$ cat config.mk
export PLATFORM = asap7
export DESIGN_NAME = cci_mpf_vtp_event_counters
export DESIGN_NICKNAME = d
export VERILOG_FILES = /design/src/rtl/cci_mpf_csrs_pkg.sv /design/src/rtl/cci_mpf_event_counter.sv /design/src/rtl/cci_mpf_vtp_event_counters.sv
export SDC_FILE = /design/constraint.sdc
export NUM_CORES = 1
export LEC_CHECK = 0
export BUFFER_PORTS_ARGS = -buffer_cell BUFx3_ASAP7_75t_R
export CAP_MARGIN = 10
export CORE_MARGIN = 1
export CORE_UTILIZATION = 60
export CORNER = TC
export DETAILED_ROUTE_END_ITERATION = 10
export GPL_TIMING_DRIVEN = 0
export PLACE_DENSITY = 0.79
export SYNTH_ARGS = -nofsm -noshare
export SYNTH_HDL_FRONTEND = slang
export SYNTH_SLANG_ARGS = --single-unit
$ cat constraint.sdc
# times in ps, capacitances in fF
create_clock -name clk -period 431 [get_ports clk]
set_clock_uncertainty 10 [all_clocks]
set_input_delay 86.2 -clock clk [delete_from_list [all_inputs] [get_ports clk]]
set_output_delay 86.2 -clock clk [all_outputs]
set_load 2 [all_outputs]
$ cat src/rtl/cci_mpf_csrs_pkg.sv
// Shared CSR definitions for the MPF VTP statistics block.
// Event index enum doubles as the read-select encoding.
package cci_mpf_csrs_pkg;

  localparam int CCI_MPF_VTP_N_EVENTS = 6;

  typedef enum logic [2:0] {
    VTP_EV_4KB_HIT_C0 = 3'd0,
    VTP_EV_4KB_HIT_C1 = 3'd1,
    VTP_EV_4KB_MISS   = 3'd2,
    VTP_EV_2MB_HIT_C0 = 3'd3,
    VTP_EV_2MB_HIT_C1 = 3'd4,
    VTP_EV_2MB_MISS   = 3'd5,
    VTP_EV_OVF_FLAGS  = 3'd6
  } t_cci_mpf_vtp_event_idx;

  typedef enum logic {
    RD_IDLE = 1'b0,
    RD_RESP = 1'b1
  } t_vtp_rd_state;

endpackage

$ cat src/rtl/cci_mpf_event_counter.sv
// One registered-input event counter with sticky overflow flag.
// CCI_MPF_VTP_EVENT_SATURATE_EN selects saturate instead of wrap.
module cci_mpf_event_counter #(
  parameter int WIDTH = 48
) (
  input  logic             clk,
  input  logic             reset_n,
  input  logic             ev,
  input  logic             clr,
  output logic [WIDTH-1:0] value,
  output logic             ovf
);

  logic             r_ev;
  logic [WIDTH-1:0] r_value;
  logic             r_ovf;
  logic             w_full;

  assign w_full = &r_value;
  assign value  = r_value;
  assign ovf    = r_ovf;

  // Register the event, then accumulate it one edge later.
  always_ff @(posedge clk or negedge reset_n) begin
    if (!reset_n) begin
      r_ev    <= 1'b0;
      r_value <= '0;
      r_ovf   <= 1'b0;
    end else if (clr) begin
      r_ev    <= 1'b0;
      r_value <= '0;
      r_ovf   <= 1'b0;
    end else begin
      r_ev <= ev;
      if (r_ev) begin
        if (w_full) begin
          r_ovf <= 1'b1;
`ifdef CCI_MPF_VTP_EVENT_SATURATE_EN
          r_value <= r_value;
`else
          r_value <= '0;
`endif
        end else begin
          r_value <= r_value + 1'b1;
        end
      end
    end
  end

endmodule

$ cat src/rtl/cci_mpf_vtp_event_counters.sv
// VTP event counters with snapshot shadow bank and 1-cycle read port.
// Optional macro CCI_MPF_VTP_EVENT_SATURATE_EN makes counters saturate.
module cci_mpf_vtp_event_counters
  import cci_mpf_csrs_pkg::*;
#(
  parameter int CTR_WIDTH = 48,
  parameter int N_EVENTS  = 6
) (
  input  logic        clk,
  input  logic        reset_n,
  input  logic        ev_4kb_hit_c0,
  input  logic        ev_4kb_hit_c1,
  input  logic        ev_4kb_miss,
  input  logic        ev_2mb_hit_c0,
  input  logic        ev_2mb_hit_c1,
  input  logic        ev_2mb_miss,
  input  logic        clr,
  input  logic        snap,
  input  logic        rd_req,
  input  logic [2:0]  rd_idx,
  output logic        rd_rsp_valid,
  output logic [63:0] rd_rsp_data
);

  localparam int N = CCI_MPF_VTP_N_EVENTS;

  if (N_EVENTS != CCI_MPF_VTP_N_EVENTS) begin : g_bad_n
    $error("N_EVENTS must equal CCI_MPF_VTP_N_EVENTS");
  end
  if (CTR_WIDTH < 8 || CTR_WIDTH > 64) begin : g_bad_w
    $error("CTR_WIDTH must be within 8..64");
  end

  logic [N-1:0]         w_ev;
  logic [CTR_WIDTH-1:0] w_value [N];
  logic [N-1:0]         w_ovf;
  logic [CTR_WIDTH-1:0] r_shadow [N];
  logic [N-1:0]         r_ovf_shadow;
  logic [63:0]          w_rd_data;
  t_vtp_rd_state        r_state;
  logic [63:0]          r_rd_data;

  assign w_ev = {ev_2mb_miss, ev_2mb_hit_c1,
                 ev_2mb_hit_c0, ev_4kb_miss,
                 ev_4kb_hit_c1, ev_4kb_hit_c0};

  for (genvar g = 0; g < N; g++) begin : g_ctr
    cci_mpf_event_counter #(
      .WIDTH (CTR_WIDTH)
    ) u_ctr (
      .clk     (clk),
      .reset_n (reset_n),
      .ev      (w_ev[g]),
      .clr     (clr),
      .value   (w_value[g]),
      .ovf     (w_ovf[g])
    );
  end

  // Shadow bank captures pre-edge live state, so clr+snap keeps old counts.
  always_ff @(posedge clk or negedge reset_n) begin
    if (!reset_n) begin
      for (int i = 0; i < N; i++) r_shadow[i] <= '0;
      r_ovf_shadow <= '0;
    end else if (snap) begin
      for (int i = 0; i < N; i++) r_shadow[i] <= w_value[i];
      r_ovf_shadow <= w_ovf;
    end
  end

  // Select a shadow word; index 7 reads as zero.
  always_comb begin
    w_rd_data = '0;
    for (int i = 0; i < N; i++) begin
      if (rd_idx == 3'(i)) w_rd_data = 64'(r_shadow[i]);
    end
    if (rd_idx == VTP_EV_OVF_FLAGS) w_rd_data = 64'(r_ovf_shadow);
  end

  // Read FSM: response one cycle after each request, data held otherwise.
  always_ff @(posedge clk or negedge reset_n) begin
    if (!reset_n) begin
      r_state   <= RD_IDLE;
      r_rd_data <= '0;
    end else begin
      unique case (r_state)
        RD_IDLE: if (rd_req) r_state <= RD_RESP;
        RD_RESP: if (!rd_req) r_state <= RD_IDLE;
        default: r_state <= RD_IDLE;
      endcase
      if (rd_req) r_rd_data <= w_rd_data;
    end
  end

  assign rd_rsp_valid = (r_state == RD_RESP);
  assign rd_rsp_data  = r_rd_data;

endmodule

# Word level (Yosys, flattened, before mapping)
# Index checks and enable logic that the tools add are counted.
[word_totals]
register_bits = 659
[classes]
reduce_logical = 25
n_addsub = 6
n_mux = 50
n_eq_ne = 6
[ops]
columns = ["op", "n"]
rows = [
  ["2-to-1 mux 48 bit", 20],
  ["2-to-1 mux 64 bit", 5],
  ["adder 48 x 1 -> 48 bit, second input constant", 6],
  ["AND reduction 48 bit", 6],
  ["2-to-1 mux 1 bit", 25],
  ["nonzero test 2 bit", 12],
  ["AND reduction 2 bit", 6],
  ["== test 3 bit, second input constant", 3],
  ["== test 3 x 2 -> 1 bit, second input constant", 2],
  ["== test 3 x 1 -> 1 bit, second input constant", 1],
  ["logical NOT 3 bit", 1],
]

# Depth between registers and ports, before layout
[logic_depth]
depth_word = 8
ltp_mapped = 8
ltp_nobuf = 5

# Hierarchy
# A second synthesis with hierarchy kept.
[unflattened]
hier_cells = 3385
hier_area_um2 = 490.413
[modules_own_cells]
columns = ["module", "instances", "cells_per_inst", "area_each_um2", "seq_area_each_um2"]
rows = [
  ["cci_mpf_event_counter", 6, 298, 41.218, 18.954],
  ["cci_mpf_vtp_event_counters", 1, 1597, 243.107, 130.024],
]

# Worst setup path after synthesis
# Ideal clock, no wire load.
[synth_path]
path_kind = "register to register"
startpoint = "reg g_ctr[4].u_ctr.r_value[2]"
endpoint = "reg g_ctr[4].u_ctr.r_value[35]"
setup_ps = 25.7
arrival_time_ps = 320.6
stages_incl_launch_ff = 7
path_slack_ps = 74.7
synth_period_minus_slack_ps = 356.3
cell_sequence = "DFFASRHQNx1 OR5x1 BUFx3 OR4x1 OR4x1 OR5x1 AOI21x1"
[synth_between]
elab_chain_len = 4
word_cells_on_any_way = 5
classes_between = "1 x add/sub; 3 x mux; 1 x reduce/logical"
[synth_rtl]
columns = ["item", "line", "text"]
rows = [
  ["from (decl)", "cci_mpf_event_counter.sv:15", "logic [WIDTH-1:0] r_value;"],
  ["from (signal assigned)", "cci_mpf_event_counter.sv:44", "r_value <= r_value + 1'b1;"],
  ["adder 48 x 1 -> 48 bit or AND reduction 48 bit (tied branches)", "cci_mpf_event_counter.sv:44, cci_mpf_event_counter.sv:19", ""],
  ["2-to-1 mux 48 bit *", "cci_mpf_event_counter.sv:36", "if (w_full) begin"],
  ["2-to-1 mux 48 bit *", "cci_mpf_event_counter.sv:35", "if (r_ev) begin"],
  ["2-to-1 mux 48 bit *", "cci_mpf_event_counter.sv:29", "end else if (clr) begin"],
]
# Mark *: on every way between the ends. The rest lies on a longest branch, timed or not. The select of a mux whose other input is x is not followed.
# A chain may end at the register's enable or synchronous reset.

# Final worst setup path
[layout_path]
startpoint = "reg g_ctr[4].u_ctr.r_ev"
endpoint = "reg g_ctr[4].u_ctr.r_value[35]"
[layout_between]
elab_chain_len = 1
[layout_rtl]
columns = ["item", "line", "text"]
rows = [
  ["from (decl)", "cci_mpf_event_counter.sv:14", "logic r_ev;"],
  ["from (signal assigned)", "cci_mpf_event_counter.sv:34", "r_ev <= ev;"],
  ["nonzero test 2 bit (no source line)", "--", ""],
]
# No other way between the ends.

==> flow_summary_export.csv <==
group,metric,value,unit
logic_synthesis,synth_top_cell_area_share,51.3,%
run,drv_cap,0,
worst_setup_path,rrSetupSlack,45,ps
worst_setup_path,path_max_fanout,10,
final_layout,area_delta_synth_final,12.3,%
logic_synthesis,async_flop_share,100,%
worst_setup_path,cp-end-kind,"flop",
place,dp_hpwl,9.64,mm
route,wirelength,12.6,mm
logic_synthesis,ys_top_cells_by_area,"DFFASRHQNx1 (51%), NAND2x1 (7.2%), OA21x2 (7.0%)",
die,die_height,30.1,um
worst_setup_path,rr_startpoint,"g_ctr[4].u_ctr.r_ev",
sta,worst_slack,45.5,ps
clocking,cts_sinks,643,
worst_setup_path,worst-endpoint-arrival,451,ps
clocking,clk_pin_slew_worst_paths,20,ps
worst_setup_path,path_class,"flop to flop",
route,num_vias,34637,
global_route,grt_max_degree,137,
logic_synthesis,synth_area,475,sq um
logic_synthesis,ys_seq_area_share,51.3,%
place,dp_slack,46.2,ps
status,status,"complete, but fails checks",
final_layout,antennaDiodeCount,0,
logic_synthesis,synth.most_common_cell,"DFFASRHQNx1",
logic_synthesis,synth_flop_cell,"DFFASRHQNx1",
logic_synthesis,netlist_instances,3176,
logic_synthesis,synth.distinct_cells,35,
die,design.die.area,908,sq um
global_route,first_global_vias,28777,
route,first_pass_iters,6,
power,vdd_drop_max,3890,uV
hold_path,worst_hold_path.num_cells,3,
power,p_per_area,5700,nW/um^2
sta,fmax,2590,MHz
clocking,numCtsBuffers,36,
sta,finalCriticalPeriod,386,ps
global_route,track_usage,16.3,%
die,coreArea,781,sq um
sta,worst_slew_pin_slew,360,ps
clocking,clockBufferDepth,3,
route,wl_m3,5.85,mm
route,avgRoutedWirePerCell,2.98,um
route,drc,0,
hold_path,hp-class,"input port to flop",
die,core.rowCount,103,
logic_synthesis,ys_seq_elements,643,
sta,finalMaxSlewViolations,79,
global_route,grt_pass1_wl,17.9,mm
route,viasPerCell,8.20,
worst_setup_path,max_stage_delay,85,ps
sta,max_slew_margin,-12.4,%
sta,fin_crit_sh,89.5,%
final_layout,regArea,244,sq um
route,ant_nets,0,
hold_path,hp-start,"ev_2mb_hit_c1",
logic_synthesis,ys_top_cells_by_count,"DFFASRHQNx1 (643), INVx1 (400), NAND2x1 (392)",
power,leakage,0.334,uW
final_layout,multi_input_area,198,sq um
final_layout,drive_above_1_share,25.4,%
logic_synthesis,synth_top_cell_by_area,"DFFASRHQNx1",
worst_setup_path,cp_data_required_time,496,ps
logic_synthesis,syn_area_per_cell,0.150,sq um
sta,rsz0062_at_grt,"no",
worst_setup_path,rr_worst_depth,6,
status,violations,"slew limit",
die,ios,79,
worst_setup_path,worstSetupStartpointType,"flop",
clocking,cts_tree,"built",
logic_synthesis,yosysWarnings,1,
clocking,cts_max_level,2,
sta,hold_viol,0,
place,port_buffers,59,
global_route,grt_remaining_overflow,0,
worst_setup_path,critPathSlowestCell,"DFFASRHQNx1",
sta,final-setup-viol-count,0,
hold_path,min_to,"g_ctr[4].u_ctr.r_ev",
final_layout,instances_no_fill,4224,
route,wl_m2,3.88,mm
die,initial_core_util,60.8,%
place,gp_congestion,0.687,
place,post-place-cells,4155,
worst_setup_path,r2r_end,"g_ctr[4].u_ctr.value[35]",
final_layout,nFillCells,4157,
clocking,clk_latency,97,ps
final_layout,nets,3960,
clocking,cts_root_buf,"BUFx8",
worst_setup_path,path_cells,"OR5x1 -> BUFx3 -> OR4x1 -> OR4x1 -> OR5x1 -> AOI21x1",
route,wl_m4,2.23,mm
die,die_x,30.1,um
clocking,post_cts_resized,0,
sta,worst_hold_slack,11.6,ps
route,drt_first_iter_violations,1219,
report_power, final:
group | internal [uW] | total, uW | switching, uW
clock | 662 | 1270 | 607
combinational | 180 | 456 | 276
sequential | 1240 | 1320 | 75.2
placed cells by master (no fill, tap or decap), drive strengths merged, types with 22 or more instances in the layout:
cell type,synthesis,layout
OR3,170,170
XOR2,22,22
AOI21,82,82
NOR2,42,42
OR2,70,70
OA222,42,42
OA21,325,325
AO21,47,47
AND2,69,69
INV,400,405
TIEHI,1,643
AND3,148,148
NAND2,392,392
OR4,166,166
DFFASRHQN,643,643
OA22,55,55
BUF,212,340
OA211,76,76
AOI211,28,28
OR5,46,46
OAI21,92,92
routing by layer:
layer	track usage, %	part of all wire, %
M2	38.5	31
M3	31.0	46
M4	6.90	18
M5	4.31	4.1
M6	0.144	0.32
M7	0.851	0.60
critical path, delay by kind of cell (launching register included):
kind,cells,cell delay (ps)
AOI/OAI and AO/OA,1,15
DFF,1,85
and+or+nand+nor,4,219
buffers and inverters,1,29
state kept, by name (all words and copies together), names as in the netlist:
| signal | cells |
|---|---|
| g_ctr.u_ctr.r_ev | 6 |
| r_ovf_shadow | 6 |
| rd_rsp_data | 48 |
| g_ctr.u_ctr.ovf | 6 |
| g_ctr.u_ctr.value | 288 |
| rd_rsp_valid | 1 |
| r_shadow | 288 |
through the flow:
| step | power, uW | instance area, sq um | utilization [%] | setup TNS (ps) |
|---|---|---|---|---|
| final | 3040 | 534 | 68.3 | 0 |
| after global routing | 3100 | 534 | 68.3 | 0 |
| after CTS | 3030 | 534 | 68.3 | 0 |
| after detailed placement | 1790 | 519 | 66.4 | 0 |
| after global placement | 1780 | 516 | 66.1 | -293644 |
| after floorplan | 1630 | 504 | - | 0 |
cells by family (layout without fill, tap and decap cells):
group                  Yosys count  in the layout  synth area share (%)
AND/OR/NAND/NOR               1130           1130                  21.9
AO/OA/AOI/OAI                  766            766                  19.0
flip-flops                     643            643                  51.3
buffers and inverters          612            745                  6.99
XOR/XNOR                        23             23                 0.777
other                            2            659                0.0184
worst max path at each step:
stage               cells after the start                  endpoint               startpoint
floorplan                               6  g_ctr[4].u_ctr.value[35]  g_ctr[4].u_ctr.value[2]
global placement                        1  g_ctr[4].u_ctr.value[18]                  reset_n
detailed placement                      6  g_ctr[4].u_ctr.value[35]      g_ctr[4].u_ctr.r_ev
CTS                                     6  g_ctr[4].u_ctr.value[35]      g_ctr[4].u_ctr.r_ev
global route                            6  g_ctr[4].u_ctr.value[35]      g_ctr[4].u_ctr.r_ev
finish                                  6  g_ctr[4].u_ctr.value[35]      g_ctr[4].u_ctr.r_ev
layout make-up:
type / count / share of cell area [%]
tie: 659 / 5.40
inverter: 400 / 3.28
multi-input combinational: 1919 / 37.1
clock inverter: 5 / 0.0765
clock buffer: 53 / 2.55
sequential: 643 / 45.7
timing repair buffer: 75 / 1.55
buffer: 212 / 2.95
tap: 258 / 1.41
repair_timing:
| action | in CTS | in global routing |
|---|---|---|
| endpoints found under the hold margin | 72 | 0 |
| setup buffers | 0 | 0 |
| hold buffers | 11 | 0 |
(Power assumes the default switching activity.)
